File: src/rtl/collision_event_handler_if.sv
// Collision strobes from the game controller and the per-frame event/status bus back to it.
// Single-cycle pulses and level status only; there is no flow control in either direction.
interface collision_event_handler_if #(
  parameter int SCORE_W = 14
);
  logic               startOfFrame;
  logic               startGame;
  logic               alienHit;
  logic               playerHitByAlienPulse;
  logic [2:0]         playerHitByRocket;
  logic               p_rocketsCollision;
  logic [2:0]         a_rocketsCollision;
  logic               aliensReachedBorder;
  logic               killPlayerRocket;
  logic [2:0]         killAlienRockets;
  logic               alienKilledPulse;
  logic               playerDiedPulse;
  logic [1:0]         lives;
  logic [SCORE_W-1:0] score;
  logic [5:0]         aliensLeft;
  logic [2:0]         gameState;
  logic               freeze;

  modport master (
    output startOfFrame, startGame, alienHit, playerHitByAlienPulse, playerHitByRocket,
           p_rocketsCollision, a_rocketsCollision, aliensReachedBorder,
    input  killPlayerRocket, killAlienRockets, alienKilledPulse, playerDiedPulse,
           lives, score, aliensLeft, gameState, freeze
  );

  modport slave (
    input  startOfFrame, startGame, alienHit, playerHitByAlienPulse, playerHitByRocket,
           p_rocketsCollision, a_rocketsCollision, aliensReachedBorder,
    output killPlayerRocket, killAlienRockets, alienKilledPulse, playerDiedPulse,
           lives, score, aliensLeft, gameState, freeze
  );
endinterface

File: src/rtl/collision_event_handler.sv
// Latches collisions per frame and resolves them at startOfFrame into kill pulses, lives/score and game state.
// Outputs update one cycle after startOfFrame; every pulse lasts one clk; no backpressure.
module collision_event_handler #(
  parameter int LIVES_INIT        = 3,
  parameter int ALIEN_COUNT       = 40,
  parameter int ALIEN_POINTS      = 10,
  parameter int SCORE_W           = 14,
  parameter int HIT_FREEZE_FRAMES = 60
) (
  input logic                      clk,
  input logic                      resetN,
  collision_event_handler_if.slave bus
);
  typedef enum logic [2:0] {
    S_IDLE = 3'd0,
    S_PLAY = 3'd1,
    S_HIT  = 3'd2,
    S_OVER = 3'd3,
    S_WIN  = 3'd4
  } state_t;

  localparam logic [1:0]         LIVES_RELOAD  = 2'(LIVES_INIT);
  localparam logic [5:0]         ALIENS_RELOAD = 6'(ALIEN_COUNT);
  localparam logic [5:0]         HOLD_RELOAD   = 6'(HIT_FREEZE_FRAMES);
  localparam logic [SCORE_W:0]   POINTS        = (SCORE_W+1)'(ALIEN_POINTS);

  state_t             state;
  logic               freeze;
  logic [5:0]         hold_cnt;
  logic [1:0]         lives;
  logic [SCORE_W-1:0] score;
  logic [5:0]         aliens_left;
  logic               kill_procket, alien_killed, player_died;
  logic [2:0]         kill_arockets;
  logic               f_alien, f_player, f_border, f_procket;
  logic [2:0]         f_arocket;

  logic               in_player, in_procket, kill;
  logic [2:0]         in_arocket;
  logic [SCORE_W:0]   score_sum;
  logic [SCORE_W-1:0] score_next;

  assign in_player  = bus.playerHitByAlienPulse | (|bus.playerHitByRocket);
  assign in_procket = bus.alienHit | bus.p_rocketsCollision;
  assign in_arocket = bus.playerHitByRocket | bus.a_rocketsCollision;
  assign kill       = f_alien && (aliens_left != 6'd0);
  assign score_sum  = {1'b0, score} + POINTS;
  assign score_next = score_sum[SCORE_W] ? {SCORE_W{1'b1}} : score_sum[SCORE_W-1:0];

  always_ff @(posedge clk or negedge resetN) begin
    if (!resetN) begin
      state         <= S_IDLE;
      freeze        <= 1'b1;
      hold_cnt      <= 6'd0;
      lives         <= LIVES_RELOAD;
      score         <= '0;
      aliens_left   <= ALIENS_RELOAD;
      kill_procket  <= 1'b0;
      kill_arockets <= 3'b000;
      alien_killed  <= 1'b0;
      player_died   <= 1'b0;
      f_alien       <= 1'b0;
      f_player      <= 1'b0;
      f_border      <= 1'b0;
      f_procket     <= 1'b0;
      f_arocket     <= 3'b000;
    end else begin
      kill_procket  <= 1'b0;
      kill_arockets <= 3'b000;
      alien_killed  <= 1'b0;
      player_died   <= 1'b0;
      case (state)
        S_PLAY, S_HIT: begin
          // The SOF cycle starts a new frame: decisions below use the old flags.
          if (bus.startOfFrame) begin
            f_alien   <= bus.alienHit;
            f_player  <= in_player;
            f_border  <= bus.aliensReachedBorder;
            f_procket <= in_procket;
            f_arocket <= in_arocket;
          end else begin
            f_alien   <= f_alien | bus.alienHit;
            f_player  <= f_player | in_player;
            f_border  <= f_border | bus.aliensReachedBorder;
            f_procket <= f_procket | in_procket;
            f_arocket <= f_arocket | in_arocket;
          end
          if (bus.startOfFrame && state == S_PLAY) begin
            kill_procket  <= f_procket;
            kill_arockets <= f_arocket;
            if (kill) begin
              alien_killed <= 1'b1;
              aliens_left  <= aliens_left - 6'd1;
              score        <= score_next;
            end
            // A death outranks a simultaneous last-alien kill.
            if (f_border) begin
              lives       <= 2'd0;
              player_died <= 1'b1;
              state       <= S_OVER;
              freeze      <= 1'b1;
            end else if (f_player) begin
              lives       <= lives - 2'd1;
              player_died <= 1'b1;
              freeze      <= 1'b1;
              if (lives == 2'd1) begin
                state <= S_OVER;
              end else begin
                state    <= S_HIT;
                hold_cnt <= HOLD_RELOAD;
              end
            end else if (kill && aliens_left == 6'd1) begin
              state  <= S_WIN;
              freeze <= 1'b1;
            end
          end else if (bus.startOfFrame) begin
            if (hold_cnt == 6'd1) begin
              state  <= S_PLAY;
              freeze <= 1'b0;
            end
            hold_cnt <= hold_cnt - 6'd1;
          end
        end
        default: begin
          f_alien   <= 1'b0;
          f_player  <= 1'b0;
          f_border  <= 1'b0;
          f_procket <= 1'b0;
          f_arocket <= 3'b000;
          if (bus.startGame) begin
            lives       <= LIVES_RELOAD;
            score       <= '0;
            aliens_left <= ALIENS_RELOAD;
            state       <= S_PLAY;
            freeze      <= 1'b0;
          end
        end
      endcase
    end
  end

  assign bus.gameState        = state;
  assign bus.freeze           = freeze;
  assign bus.lives            = lives;
  assign bus.score            = score;
  assign bus.aliensLeft       = aliens_left;
  assign bus.killPlayerRocket = kill_procket;
  assign bus.killAlienRockets = kill_arockets;
  assign bus.alienKilledPulse = alien_killed;
  assign bus.playerDiedPulse  = player_died;
endmodule

File: src/flat_wrapper.sv
// flat-port wrapper written by rule: the top's interface ports become plain ports
module collision_event_handler_flat 
#(
  parameter int LIVES_INIT        = 3,
  parameter int ALIEN_COUNT       = 40,
  parameter int ALIEN_POINTS      = 10,
  parameter int SCORE_W           = 14,
  parameter int HIT_FREEZE_FRAMES = 60
)
  (clk, resetN, bus_startOfFrame, bus_startGame, bus_alienHit, bus_playerHitByAlienPulse, bus_playerHitByRocket, bus_p_rocketsCollision, bus_a_rocketsCollision, bus_aliensReachedBorder, bus_killPlayerRocket, bus_killAlienRockets, bus_alienKilledPulse, bus_playerDiedPulse, bus_lives, bus_score, bus_aliensLeft, bus_gameState, bus_freeze);
  collision_event_handler_if #(.SCORE_W(SCORE_W)) bus_i ();
  input logic clk;
  input logic resetN;
  input wire logic [$bits(bus_i.startOfFrame)-1:0] bus_startOfFrame;
  input wire logic [$bits(bus_i.startGame)-1:0] bus_startGame;
  input wire logic [$bits(bus_i.alienHit)-1:0] bus_alienHit;
  input wire logic [$bits(bus_i.playerHitByAlienPulse)-1:0] bus_playerHitByAlienPulse;
  input wire logic [$bits(bus_i.playerHitByRocket)-1:0] bus_playerHitByRocket;
  input wire logic [$bits(bus_i.p_rocketsCollision)-1:0] bus_p_rocketsCollision;
  input wire logic [$bits(bus_i.a_rocketsCollision)-1:0] bus_a_rocketsCollision;
  input wire logic [$bits(bus_i.aliensReachedBorder)-1:0] bus_aliensReachedBorder;
  output wire logic [$bits(bus_i.killPlayerRocket)-1:0] bus_killPlayerRocket;
  output wire logic [$bits(bus_i.killAlienRockets)-1:0] bus_killAlienRockets;
  output wire logic [$bits(bus_i.alienKilledPulse)-1:0] bus_alienKilledPulse;
  output wire logic [$bits(bus_i.playerDiedPulse)-1:0] bus_playerDiedPulse;
  output wire logic [$bits(bus_i.lives)-1:0] bus_lives;
  output wire logic [$bits(bus_i.score)-1:0] bus_score;
  output wire logic [$bits(bus_i.aliensLeft)-1:0] bus_aliensLeft;
  output wire logic [$bits(bus_i.gameState)-1:0] bus_gameState;
  output wire logic [$bits(bus_i.freeze)-1:0] bus_freeze;
  assign bus_i.startOfFrame = bus_startOfFrame;
  assign bus_i.startGame = bus_startGame;
  assign bus_i.alienHit = bus_alienHit;
  assign bus_i.playerHitByAlienPulse = bus_playerHitByAlienPulse;
  assign bus_i.playerHitByRocket = bus_playerHitByRocket;
  assign bus_i.p_rocketsCollision = bus_p_rocketsCollision;
  assign bus_i.a_rocketsCollision = bus_a_rocketsCollision;
  assign bus_i.aliensReachedBorder = bus_aliensReachedBorder;
  assign bus_killPlayerRocket = bus_i.killPlayerRocket;
  assign bus_killAlienRockets = bus_i.killAlienRockets;
  assign bus_alienKilledPulse = bus_i.alienKilledPulse;
  assign bus_playerDiedPulse = bus_i.playerDiedPulse;
  assign bus_lives = bus_i.lives;
  assign bus_score = bus_i.score;
  assign bus_aliensLeft = bus_i.aliensLeft;
  assign bus_gameState = bus_i.gameState;
  assign bus_freeze = bus_i.freeze;
  collision_event_handler #(.LIVES_INIT(LIVES_INIT), .ALIEN_COUNT(ALIEN_COUNT), .ALIEN_POINTS(ALIEN_POINTS), .SCORE_W(SCORE_W), .HIT_FREEZE_FRAMES(HIT_FREEZE_FRAMES)) u_core (.clk(clk), .resetN(resetN), .bus(bus_i));
endmodule
File: config.mk
export PLATFORM = ihp-sg13g2
export DESIGN_NAME = collision_event_handler_flat
export DESIGN_NICKNAME = d
export VERILOG_FILES = /design/src/rtl/collision_event_handler_if.sv /design/src/rtl/collision_event_handler.sv /design/src/flat_wrapper.sv
export SDC_FILE = /design/constraint.sdc
export NUM_CORES = 1
export LEC_CHECK = 0
export ABC_AREA = 1
export BUFFER_PORTS_ARGS = -buffer_cell sg13g2_buf_2
export CELL_PAD_IN_SITES_DETAIL_PLACEMENT = 1
export CELL_PAD_IN_SITES_GLOBAL_PLACEMENT = 1
export CORE_MARGIN = 18
export CORE_UTILIZATION = 39
export DETAILED_ROUTE_END_ITERATION = 7
export GPL_TIMING_DRIVEN = 0
export HOLD_SLACK_MARGIN = 0.03
export MAX_ROUTING_LAYER = Metal4
export PLACE_DENSITY = 0.88
export SYNTH_ARGS = -nofsm -noshare
export SYNTH_HDL_FRONTEND = slang
export SYNTH_SLANG_ARGS = --single-unit
export TNS_END_PERCENT = 30
File: constraint.sdc
create_clock -name clk -period 1.09 [get_ports clk]
set_input_delay 0 -clock clk [delete_from_list [all_inputs] [get_ports clk]]
set_output_delay 0 -clock clk [all_outputs]
set_load 0.03 [all_outputs]
After elaboration in Yosys (flattened, before gate mapping)
Index checks and enable logic that the tools add are counted.
- add/sub/neg operators: 4
- equal/unequal tests: 14
- mux-type cells: 57
- bitwise gates (word level): 8
- reductions and logical operators: 12
- operators by type and width (kind ; count):
    $mux W14 ; 5
    $mux W6 ; 9
    $mux W3 ; 12
    $mux W1 ; 26
    $add A14 B4 Y15 const B ; 1
    $eq A6 B1 Y1 const B ; 2
    $sub A6 B1 Y6 const B ; 2
    $mux W2 ; 5
    $ne A2 B1 Y1 const B ; 3
    $ne A3 B1 Y1 const B ; 2
    $or A1 B1 Y1 ; 6
    $or A3 B3 Y3 ; 2
    $reduce_and A3 Y1 ; 2
    $reduce_bool A6 Y1 ; 1
    $ne A5 B3 Y1 const B ; 1
    $reduce_and A5 Y1 ; 1
    $ne A2 B2 Y1 const B ; 2
    $reduce_and A4 Y1 ; 1
    $reduce_bool A2 Y1 ; 2
    $eq A3 B1 Y1 const B ; 1
    $eq A3 B2 Y1 const B ; 1
    $logic_and A1 B1 Y1 ; 3
    $ne A3 B2 Y1 const B ; 1
    $reduce_or A3 Y1 ; 1
    3 further kinds ; 3
- register bits after elaboration: 45
- bits of input ports: 14
- output and inout port bits: 32
- word-level logic and storage cells: 110

Depth between registers and ports, before layout
Gate-level depths: netlist of run 1.
- depth after elaboration: 8
- mapped depth: 13
- gate-level depth less buffers: 12

Worst setup path after synthesis of run 1
OpenSTA, ideal clock, no wires.
- path type: reg2reg
- start: reg u_core.score[2], in the netlist u_core.bus.score[2]
- end: reg u_core.score[11], in the netlist u_core.bus.score[11]
- setup time: 122 ps
- arrival time: 1136 ps
- required time: 968 ps
- path slack: -168 ps
- cell stages (with the launch flop): 11
- buffers on the path: 0
- clock period less this slack: 1258 ps
- cell sequence: dfrbpq_1 nand2_2 nand2_2 nand4_1 nor2_2 nand2_2 nor2_2 nand2_2 nor2_2 nor2_1 a21oi_2
- word-level cells in the longest chain between the ends: 5
- ends and longest elaborated chain (what ; RTL line ; source):
    start, declared ; collision_event_handler.sv:31 ; logic [SCORE_W-1:0] score;
    start signal, assigned ; collision_event_handler.sv:94 ; score <= score_next;
    $add A14 B4 Y15 ; collision_event_handler.sv:47 ; assign score_sum = {1'b0, score} + POINTS;
    $mux W14 ; collision_event_handler.sv:48 ; assign score_next = score_sum[SCORE_W] ? {SCORE_W{1'b1}} : score_sum[SCORE_W-1:0];
    $mux W14 ; collision_event_handler.sv:91 ; if (kill) begin
    $mux W14 ; collision_event_handler.sv:88 ; if (bus.startOfFrame && state == S_PLAY) begin
    $mux W14 ; collision_event_handler.sv:72 ; case (state)
Every way passes these cells. The select of a mux whose other input is x is not followed.
A chain may end at the register's enable or synchronous reset.

Worst setup path in the final report of run 1
- start: reg u_core.score[2], in the netlist u_core.bus.score[2]
- end: reg u_core.score[8], in the netlist u_core.bus.score[8]
The elaborated chain is that of the path after synthesis.

==> impl_metrics.tcl, run 1 <==
set metrics [dict create \
    status "finished, violations left" \
    violations "negative setup slack" \
    ys_seq_area_frac 0.554 \
    syn_avg_cell_area_um2 15.4 \
    critPathMaxFanout 2 \
    dieArea_um2 18800 \
    max_freq_ghz 0.816 \
    hold_ws_ns 0.0657 \
    worst_slew_pin_slew_ns 0.254 \
    synth_area_leaders "dfrbpq_1 (55%), o21ai_1 (8.2%), nand2_1 (6.4%), nor2_1 (5.8%), inv_1 (5.3%)" \
    crit_path_frequent_cell "buf_1" \
    dp_hpwl_um 6190 \
    clk_pin_slew_worst_paths_ns 0.05 \
    ys_warn_count 1 \
    grt_pass1_vias 2232 \
    synth_seq_cells 45 \
    cp_cell_sequence "nand2_2 > nand2_2 > nand4_1 > buf_2 > nor2_2 > buf_1 > buf_1 > buf_1 > buf_1 > nor2_1 > nor2_1 > o21ai_1 > o21ai_1" \
    synth.top_cell.area_share 0.554 \
    rows 26 \
    drt-initial-drc-count 151 \
    slowest_stage "dfrbpq_2" \
    ant_nets 0 \
    syn-num-nets 272 \
    die_width_um 137 \
    num_io_pins 46 \
    nFillCells 694 \
    coreArea_um2 9860 \
    cts_tree "built" \
    power.leakage_nw 278 \
    rsz0062_at_grt "yes" \
    drcViolationCount 0 \
    maxSlewHeadroom 0.899 \
    dp_slack_ns -0.402 \
    clockBufferDepth 2 \
    cts_buffers 9 \
    worstSetupStartpointType "flip-flop" \
    cp.buffers_inverters 5 \
    n_antenna_cell 0 \
    numPortBuffers 45 \
    syn_area_um2 3980 \
    grt_max_degree 9 \
    firstDrtPassIters 4 \
    globalRoute.totalOverflow 0 \
    yosysMostFrequentCell "dfrbpq_1" \
    clock_sinks 45 \
    ys.flop_type "dfrbpq_1" \
    root_buffer "buf_4" \
    maxSlewViolCount 0 \
    dr_total_vias 2084 \
    num_tap_cells 0 \
    gp_congestion 0.657 \
    power.density_nw_per_um2 1060 \
    cts_max_level 3 \
    finish.instance_area_um2 5260 \
    routed_wl_um 9480 \
    crit_arrival_ns 1.32 \
    min_period_ns 1.22 \
    fin_skew_ns 0.00851 \
    hold_violations 0 \
    crit_required_ns 1.19 \
    dpl-instance-area_um2 4480 \
    hold_class "in2reg" \
    initial_core_util 0.404 \
    stdcell_count 376 \
    clkLatencyLatePin_ns 0.24 \
    antenna_found_initial 0 \
    routedWlPerCell_um 25.2 \
    fin_setup_tns_ns -1.54 \
    dpl.cell_count 314 \
    synthCells 258 \
    layout-drive-gt1-share 0.314 \
    grt_pass1_wl_um 15100 \
    drv_fanout 0 \
    drv_cap 0 \
    die-height_um 137 \
    setup-violations-final 19 \
    critPathTopFamily "simple AND/OR/NAND/NOR gates" \
    critical_path_class "reg2reg" \
    track_usage 0.0990 \
    yosys-top-cells-count "dfrbpq_1 (45), inv_1 (39), o21ai_1 (36), nand2_1 (35), nor2_1 (32)" \
    synthToLayoutAreaGrowth_pct 32.1 \
    crit_path_max_incr_delay_ns 0.20 \
    crit_path_end_kind "flip-flop" \
    fin_crit_sh 1.12 \
    fin_ws_ns -0.135 \
    synth_top_cell_by_area "dfrbpq_1" \
    finalNetCount 385 \
    ys_types 25 \
    viasPerCell 5.54 \
    vdd_drop_max_uv 6790 \
]
metal layers:
| layer | vias up | routed length, µm | global-route usage |
|---|---|---|---|
| Metal2 | 966 | 5360 | 0.197 |
| Metal5 | - | 0 | - |
| Metal4 | 0 | 221 | 0 |
| Metal3 | 30 | 3900 | 0.0997 |
| Metal1 | 1088 | - | - |
final timing paths:
check                      cells past startpoint                             from  slack [ns]                                        to
max                                           13  u_core.bus.score[2]$_DFFE_PN0P_       -0.13           u_core.bus.score[8]$_DFFE_PN0P_
min                                            4                 bus_startOfFrame        0.07                u_core.f_procket$_DFF_PN0_
max reg2reg                                   13  u_core.bus.score[2]$_DFFE_PN0P_       -0.13           u_core.bus.score[8]$_DFFE_PN0P_
min reg2reg                                    2    u_core.f_arocket[1]$_DFF_PN0_        0.28  u_core.bus.killAlienRockets[1]$_DFF_PN0_
max in group asynchronous                      4                           resetN        0.38  u_core.bus.killAlienRockets[1]$_DFF_PN0_
min in group asynchronous                      2                           resetN        0.14            u_core.hold_cnt[4]$_DFFE_PN0P_
per-stage QoR:
stage / power, mW / util
floorplan: 4.04 / -
global placement: 4.45 / 0.446
detailed placement: 4.55 / 0.454
CTS: 5.51 / 0.529
global route: 5.91 / 0.533
finish: 5.59 / 0.533
power breakdown:
group	internal [mW]	total [mW]	switching, mW
sequential	2.87	3.07	0.195
clock	0.353	0.741	0.388
combinational	0.682	1.78	1.09
registers in the layout, summed over array words and instances (netlist names), 2 cells and up:
register and cells:
u_core.bus.aliensLeft 6, u_core.hold_cnt 6, u_core.bus.score 14, u_core.f_arocket 3, u_core.bus.killAlienRockets 3, u_core.bus.gameState 3
u_core.bus.lives 2
worst reg2reg max path, stage delays in order (launching register included):
cell and delay (ns):
dfrbpq_2 0.20, nand2_2 0.07, nand2_2 0.04, nand4_1 0.08
buf_2 0.11, nor2_2 0.07, buf_1 0.08, buf_1 0.06
buf_1 0.06, buf_1 0.07, nor2_1 0.04, nor2_1 0.08
o21ai_1 0.07, o21ai_1 0.06
final cells by class:
class / count / area (µm²) / share of cell area
Clock inverter: 3 / 16.3 / 0.00310
Timing Repair Buffer: 102 / 983 / 0.187
Inverter: 43 / 261 / 0.0497
Multi-Input combinational cell: 166 / 1560 / 0.296
Clock buffer: 13 / 160 / 0.0304
Buffer: 4 / 59.9 / 0.0114
Sequential cell: 45 / 2220 / 0.422
cell families after synthesis:
logic type,Yosys count,share of synthesized area
and+or+nand+nor,102,0.212
DFF,45,0.554
xor gates and xnor gates,7,0.0255
AOI/OAI and AO/OA,57,0.134
buffers and inverters,47,0.0743
layout by cell type, fill, tap and decap left out:
| cell | n |
|---|---|
| buf_2 | 49 |
| buf_1 | 42 |
| o21ai_1 | 36 |
| dfrbpq_1 | 36 |
| inv_1 | 35 |
| nand2_1 | 31 |
| nor2_1 | 23 |
| nor2_2 | 14 |
| buf_4 | 14 |
| a21oi_1 | 14 |
| nand2_2 | 11 |
| dlygate4sd3_1 | 11 |
| inv_2 | 9 |
| dfrbpq_2 | 9 |
| xnor2_1 | 5 |
| a21oi_2 | 5 |
| nor3_1 | 4 |
| nand3_1 | 4 |
| nor2b_1 | 3 |
| buf_8 | 3 |
| nand2b_1 | 3 |
| nor3_2 | 2 |
| inv_4 | 2 |
| nand4_1 | 2 |
| nand3b_1 | 2 |
| xor2_1 | 2 |
| a21o_1 | 2 |
| nor4_1 | 1 |
| and4_1 | 1 |
| and2_1 | 1 |
timing repair:
| item | CTS | global route |
|---|---|---|
| pin swaps | 17 | 15 |
| hold endpoints to repair | 7 | 0 |
| resized for setup | 33 | 13 |
| setup buffers | 35 | 2 |
| endpoints found under the setup margin | 38 | 32 |
| hold buffers | 11 | 0 |
No activity file was read; power rests on OpenSTA's default activity.
==> run 2, diff against run 1 <==
--- a/config.mk
+++ b/config.mk
@@ -7,6 +7,7 @@
 export LEC_CHECK = 0
 export ABC_AREA = 1
 export BUFFER_PORTS_ARGS = -buffer_cell sg13g2_buf_2
+export CAP_MARGIN = 10
 export CELL_PAD_IN_SITES_DETAIL_PLACEMENT = 1
 export CELL_PAD_IN_SITES_GLOBAL_PLACEMENT = 1
 export CORE_MARGIN = 18
@@ -16,6 +17,7 @@
 export HOLD_SLACK_MARGIN = 0.03
 export MAX_ROUTING_LAYER = Metal4
 export PLACE_DENSITY = 0.88
+export SKIP_LAST_GASP = 1
 export SYNTH_ARGS = -nofsm -noshare
 export SYNTH_HDL_FRONTEND = slang
 export SYNTH_SLANG_ARGS = --single-unit
==> impl_metrics.tcl, run 2 (synthesis results as in run 1) <==
set metrics [dict create \
    cts_max_level 3 \
    setup-violations-final 31 \
    critical_path_class "reg2reg" \
    cp_cell_sequence "inv_2 > nor3_2 > inv_2 > nand2_2 > inv_2 > buf_8 > nor2_2 > nand2_2 > inv_2 > nand2_2 > nor2_2 > buf_1 > o21ai_1" \
    crit_path_frequent_cell "inv_2" \
    worstSetupStartpointType "flip-flop" \
    rsz0062_at_grt "yes" \
    p_clk_frac 0.133 \
    grt_pass1_vias 2252 \
    crit_arrival_ns 1.33 \
    power.density_nw_per_um2 1060 \
    internal_power_mw 3.91 \
    maxSlewViolCount 0 \
    die_width_um 137 \
    min_delay_worst_endpoint "u_core.f_procket$_DFF_PN0_" \
    routedWlPerCell_um 25.3 \
    clockBufferDepth 2 \
    grt_pass1_wl_um 15200 \
    coreArea_um2 9860 \
    cp.depth 13 \
    n_antenna_cell 0 \
    maxSlewHeadroom 0.893 \
    drv_cap 0 \
    status "finished, violations left" \
    viasPerCell 5.58 \
    dpl.cell_count 314 \
    crit_path_max_incr_delay_ns 0.20 \
    largest_register_ffs 14 \
    finalNetCount 393 \
    clk_pin_slew_worst_paths_ns 0.05 \
    regToRegEndpoint "u_core.hold_cnt[2]$_DFFE_PN0P_" \
    violations "negative setup slack" \
    track_usage 0.0993 \
    dp_slack_ns -0.402 \
    hold_violations 0 \
    final_cell_mix "buf_1 (54), buf_2 (47), inv_1 (37), dfrbpq_1 (37), o21ai_1 (36)" \
    fin_skew_ns 0.00820 \
    hold_class "in2reg" \
    firstDrtPassIters 4 \
    dr_total_vias 2142 \
    min_delay_path_depth 4 \
    nFillCells 700 \
    num_tap_cells 0 \
    power.leakage_nw 274 \
    crit_path_end_kind "flip-flop" \
    rows 26 \
    clkLatencyLatePin_ns 0.24 \
    slowest_stage "dfrbpq_2" \
    fin_ws_ns -0.130 \
    layout-drive-gt1-share 0.292 \
    fin_crit_sh 1.12 \
    num_io_pins 46 \
    min_period_ns 1.22 \
    routed_wl_um 9710 \
    swShare 0.303 \
    critPathTopFamily "simple AND/OR/NAND/NOR gates" \
    multi_input_area_um2 1560 \
    p_comb_frac 0.320 \
    cts_tree "built" \
    r2r_setup_slack_ns -0.13 \
    globalRoute.totalOverflow 0 \
    worst_slew_pin_slew_ns 0.268 \
    antenna_found_initial 0 \
    root_buffer "buf_4" \
    numPortBuffers 45 \
    max_freq_ghz 0.820 \
    gp_congestion 0.657 \
    grt_max_degree 9 \
    layout_commonest_cell "buf_1" \
    reg2reg_from "u_core.bus.gameState[0]$_DFFE_PN0P_" \
    dp_hpwl_um 6190 \
    regMostFlops "u_core.bus.score" \
    seqCellArea_um2 2220 \
    drv_fanout 0 \
    die-height_um 137 \
    critPathMaxFanout 3 \
    cp.buffers_inverters 6 \
    vdd_drop_max_uv 6800 \
    initial_core_util 0.404 \
    stdcell_count 384 \
    cts_buffers 9 \
    seqPwrFrac 0.547 \
    switchingPower_mw 1.70 \
    dieArea_um2 18800 \
    drcViolationCount 0 \
    drt-initial-drc-count 191 \
    hp-start "bus_startOfFrame" \
    reg2regPathDepth 13 \
    clock_sinks 45 \
    ant_nets 0 \
    synthToLayoutAreaGrowth_pct 32.5 \
    crit_required_ns 1.20 \
]
==> run 2: stage by stage <==
stage | power, mW | util | hold slack, ns | area [µm²] | TNS (ns)
floorplan | 4.04 | - | 0.0970 | 3990 | -1.52
global placement | 4.45 | 0.446 | 0.176 | 4400 | -4.05
detailed placement | 4.55 | 0.454 | 0.185 | 4480 | -7.12
CTS | 5.46 | 0.525 | 0.0520 | 5170 | -1.22
global route | 5.93 | 0.535 | 0.0876 | 5280 | -5.53
finish | 5.61 | 0.535 | 0.0613 | 5280 | -2.06
==> run 2: worst max-delay path by stage <==
| stage | start | end |
|---|---|---|
| floorplan | u_core.bus.score[2]$_DFFE_PN0P_ | u_core.bus.score[11]$_DFFE_PN0P_ |
| global placement | u_core.bus.gameState[0]$_DFFE_PN0P_ | u_core.bus.score[12]$_DFFE_PN0P_ |
| detailed placement | u_core.bus.gameState[0]$_DFFE_PN0P_ | u_core.bus.aliensLeft[0]$_DFFE_PN0P_ |
| CTS | u_core.bus.gameState[0]$_DFFE_PN0P_ | u_core.hold_cnt[2]$_DFFE_PN0P_ |
| global route | u_core.bus.score[2]$_DFFE_PN0P_ | u_core.bus.score[8]$_DFFE_PN0P_ |
| finish | u_core.bus.gameState[0]$_DFFE_PN0P_ | u_core.hold_cnt[2]$_DFFE_PN0P_ |
==> run 2: worst reg2reg max path, stage by stage (launching register included) <==
cell and delay, ns:
dfrbpq_2 0.20, inv_2 0.04, nor3_2 0.11, inv_2 0.06, nand2_2 0.04, inv_2 0.04, buf_8 0.07, nor2_2 0.06
nand2_2 0.08, inv_2 0.04, nand2_2 0.06, nor2_2 0.10, buf_1 0.10, o21ai_1 0.09
==> run 2: power by group through the flow <==
stage | logic [mW] | clock network [mW] | registers [mW]
global route | 1.99 | 0.831 | 3.11
CTS | 1.65 | 0.754 | 3.06
detailed placement | 1.47 | 0 | 3.08
finish | 1.80 | 0.745 | 3.07
global placement | 1.38 | 0 | 3.07
floorplan | 0.843 | 0 | 3.19
==> run 2: repair_timing <==
action                     in CTS  in global routing
setup endpoints to repair      38                 32
setup buffers                  35                 10
pin swaps                      16                 13
hold endpoints to repair        7                  0
resized for setup              24                 11
hold buffers                   11                  0
gates cloned                    0                  0
==> run 2: per-layer routing <==
metal	wire length, µm	global-route usage	up-vias	part of all wire
Metal1	-	-	1102	-
Metal3	3950	0.101	43	0.41
Metal2	5520	0.196	997	0.57
Metal5	0	-	-	0
Metal4	245	0	0	0.025
==> run 2: layout make-up <==
class / instances / area share
timing repair buffer: 110 / 0.191
clock inverter: 3 / 0.00309
inverter: 43 / 0.0481
clock buffer: 13 / 0.0303
buffer: 4 / 0.0113
sequential: 45 / 0.421
multi-input combinational: 166 / 0.296
==> run 3, diff against run 2 <==
--- a/config.mk
+++ b/config.mk
@@ -11,12 +11,12 @@
 export CELL_PAD_IN_SITES_DETAIL_PLACEMENT = 1
 export CELL_PAD_IN_SITES_GLOBAL_PLACEMENT = 1
 export CORE_MARGIN = 18
-export CORE_UTILIZATION = 39
+export CORE_UTILIZATION = 43
 export DETAILED_ROUTE_END_ITERATION = 7
 export GPL_TIMING_DRIVEN = 0
 export HOLD_SLACK_MARGIN = 0.03
 export MAX_ROUTING_LAYER = Metal4
-export PLACE_DENSITY = 0.88
+export PLACE_DENSITY = 0.92
 export SKIP_LAST_GASP = 1
 export SYNTH_ARGS = -nofsm -noshare
 export SYNTH_HDL_FRONTEND = slang
==> constraint.sdc (replaced) <==
create_clock -name clk -period 1.2 [get_ports clk]
set_input_delay 0 -clock clk [delete_from_list [all_inputs] [get_ports clk]]
set_output_delay 0 -clock clk [all_outputs]
set_load 0.03 [all_outputs]
==> impl_metrics.tcl, run 3 (synthesis results as in run 1) <==
set metrics [dict create \
    final_util 0.575 \
    drt-initial-drc-count 119 \
    crit_arrival_ns 1.36 \
    dieArea_um2 17500 \
    critical_path_class "reg2reg" \
    drv_cap 0 \
    gp_congestion 0.598 \
    regMostFlops "u_core.bus.score" \
    dp_hpwl_um 6420 \
    hold_class "in2async" \
    status "finished, violations left" \
    finish.instance_area_um2 5190 \
    globalRoute.totalOverflow 0 \
    fin_skew_ns 0.00770 \
    min_period_ns 1.25 \
    reg2regPathDepth 11 \
    clockBufferDepth 2 \
    n_antenna_cell 0 \
    swShare 0.307 \
    slowest_stage "dfrbpq_1" \
    rows 25 \
    routed_wl_um 9550 \
    dpl-instance-area_um2 4470 \
    power.density_nw_per_um2 982 \
    grt_max_degree 9 \
    clk_pin_slew_worst_paths_ns 0.05 \
    crit_required_ns 1.31 \
    max_freq_ghz 0.798 \
    finalNetCount 381 \
    antenna_found_initial 0 \
    layout-drive-gt1-share 0.299 \
    maxSlewViolCount 0 \
    rsz0062_at_grt "yes" \
    dr_total_vias 2115 \
    crit_path_end_kind "flip-flop" \
    num_io_pins 46 \
    dpl.cell_count 314 \
    stdcell_count 371 \
    die_width_um 132 \
    cp_cell_sequence "inv_1 > nor2_1 > nor2b_2 > nor2b_2 > nand2_2 > inv_2 > nor2_2 > inv_2 > buf_4 > buf_4 > o21ai_1" \
    p_clk_frac 0.131 \
    die-height_um 132 \
    track_usage 0.105 \
    seqPwrFrac 0.546 \
    firstDrtPassIters 4 \
    violations "negative setup slack" \
    hold_violations 0 \
    hold_ws_ns 0.102 \
    cp.buffers_inverters 5 \
    drv_fanout 0 \
    cts_buffers 9 \
    grt_pass1_wl_um 14500 \
    root_buffer "buf_4" \
    internal_power_mw 3.53 \
    clkLatencyLatePin_ns 0.24 \
    dp_slack_ns -0.352 \
    cp.depth 11 \
    grt_pass1_vias 2224 \
    largest_register_ffs 14 \
    crit_path_max_incr_delay_ns 0.20 \
    final_cell_mix "buf_2 (48), buf_1 (39), dfrbpq_1 (39)" \
    vdd_drop_max_uv 9240 \
    cts_max_level 3 \
    synthToLayoutAreaGrowth_pct 30.4 \
    drcViolationCount 0 \
    p_comb_frac 0.323 \
    switchingPower_mw 1.57 \
    coreArea_um2 9030 \
    ant_nets 0 \
    layout_commonest_cell "buf_2" \
    power.leakage_nw 225 \
    fin_crit_sh 1.04 \
    initial_core_util 0.441 \
    r2r_setup_slack_ns -0.05 \
    critPathTopFamily "simple AND/OR/NAND/NOR gates" \
    clock_sinks 45 \
    cts_tree "built" \
    routedWlPerCell_um 25.7 \
    fin_ws_ns -0.0534 \
    setup-violations-final 12 \
    viasPerCell 5.70 \
    num_tap_cells 0 \
    critPathMaxFanout 8 \
    maxSlewHeadroom 0.906 \
    numPortBuffers 45 \
    worst_slew_pin_slew_ns 0.236 \
    worstSetupStartpointType "flip-flop" \
]
## run 3: cell count changes in the layout (fill, tap and decap cells not counted), moves of 2 or more
cell / previous run / this run
buf_1: 54 / 39
dfrbpq_1: 37 / 39
dfrbpq_2: 8 / 6
nand2_1: 31 / 29
nand2_2: 11 / 13
nor2_1: 22 / 24
nor2_2: 15 / 13
nor2b_1: 3 / 1
nor2b_2: 0 / 2
## run 3: area by class of cell
| type | count | area (µm²) |
|---|---|---|
| fill | 644 | 3840 |
| sequential | 45 | 2220 |
| multi-input combinational | 166 | 1560 |
| timing repair buffer | 98 | 938 |
| inverter | 43 | 252 |
| clock buffer | 12 | 152 |
| buffer | 4 | 50.8 |
| clock inverter | 3 | 16.3 |
## run 3: path summary, 6_finish.rpt
path                                                      start                                        to
max reg2reg                u_core.bus.aliensLeft[5]$_DFFE_PN1P_           u_core.bus.score[7]$_DFFE_PN0P_
min                                                      resetN            u_core.hold_cnt[5]$_DFFE_PN0P_
max                        u_core.bus.aliensLeft[5]$_DFFE_PN1P_           u_core.bus.score[7]$_DFFE_PN0P_
min reg2reg                       u_core.f_arocket[2]$_DFF_PN0_  u_core.bus.killAlienRockets[2]$_DFF_PN0_
max in group asynchronous                                resetN             u_core.f_arocket[2]$_DFF_PN0_
min in group clk                                  bus_startGame      u_core.bus.aliensLeft[3]$_DFFE_PN1P_
## run 3: stage by stage
step                       TNS, ns  power, mW
after floorplan           -0.00389       3.66
after CTS                  -0.0447       5.01
after global placement       -1.35       4.04
after global routing         -2.65       5.37
after detailed placement     -5.44       4.17
final                       -0.452       5.10
## run 3: timing repair
action	CTS	global route
hold buffers	12	0
pin swaps	9	15
gates resized for setup	21	13
setup buffers	17	14
setup endpoints to repair	32	31
hold endpoints to repair	7	0
## run 3: power by group through the flow
stage	Sequential (mW)	Combinational, mW	Clock [mW]
2_1_floorplan	2.90	0.763	0
3_3_place_gp	2.78	1.25	0
3_5_place_dp	2.80	1.37	0
4_1_cts	2.78	1.55	0.681
5_1_grt	2.81	1.81	0.749
6_report	2.78	1.64	0.669
## run 3: metal layers
layer | share of wire | wire [µm] | GRT usage
Metal2 | 0.56 | 5370 | 0.203
Metal3 | 0.41 | 3930 | 0.109
Metal4 | 0.026 | 244 | 0.00109
Metal5 | 0 | 0 | -
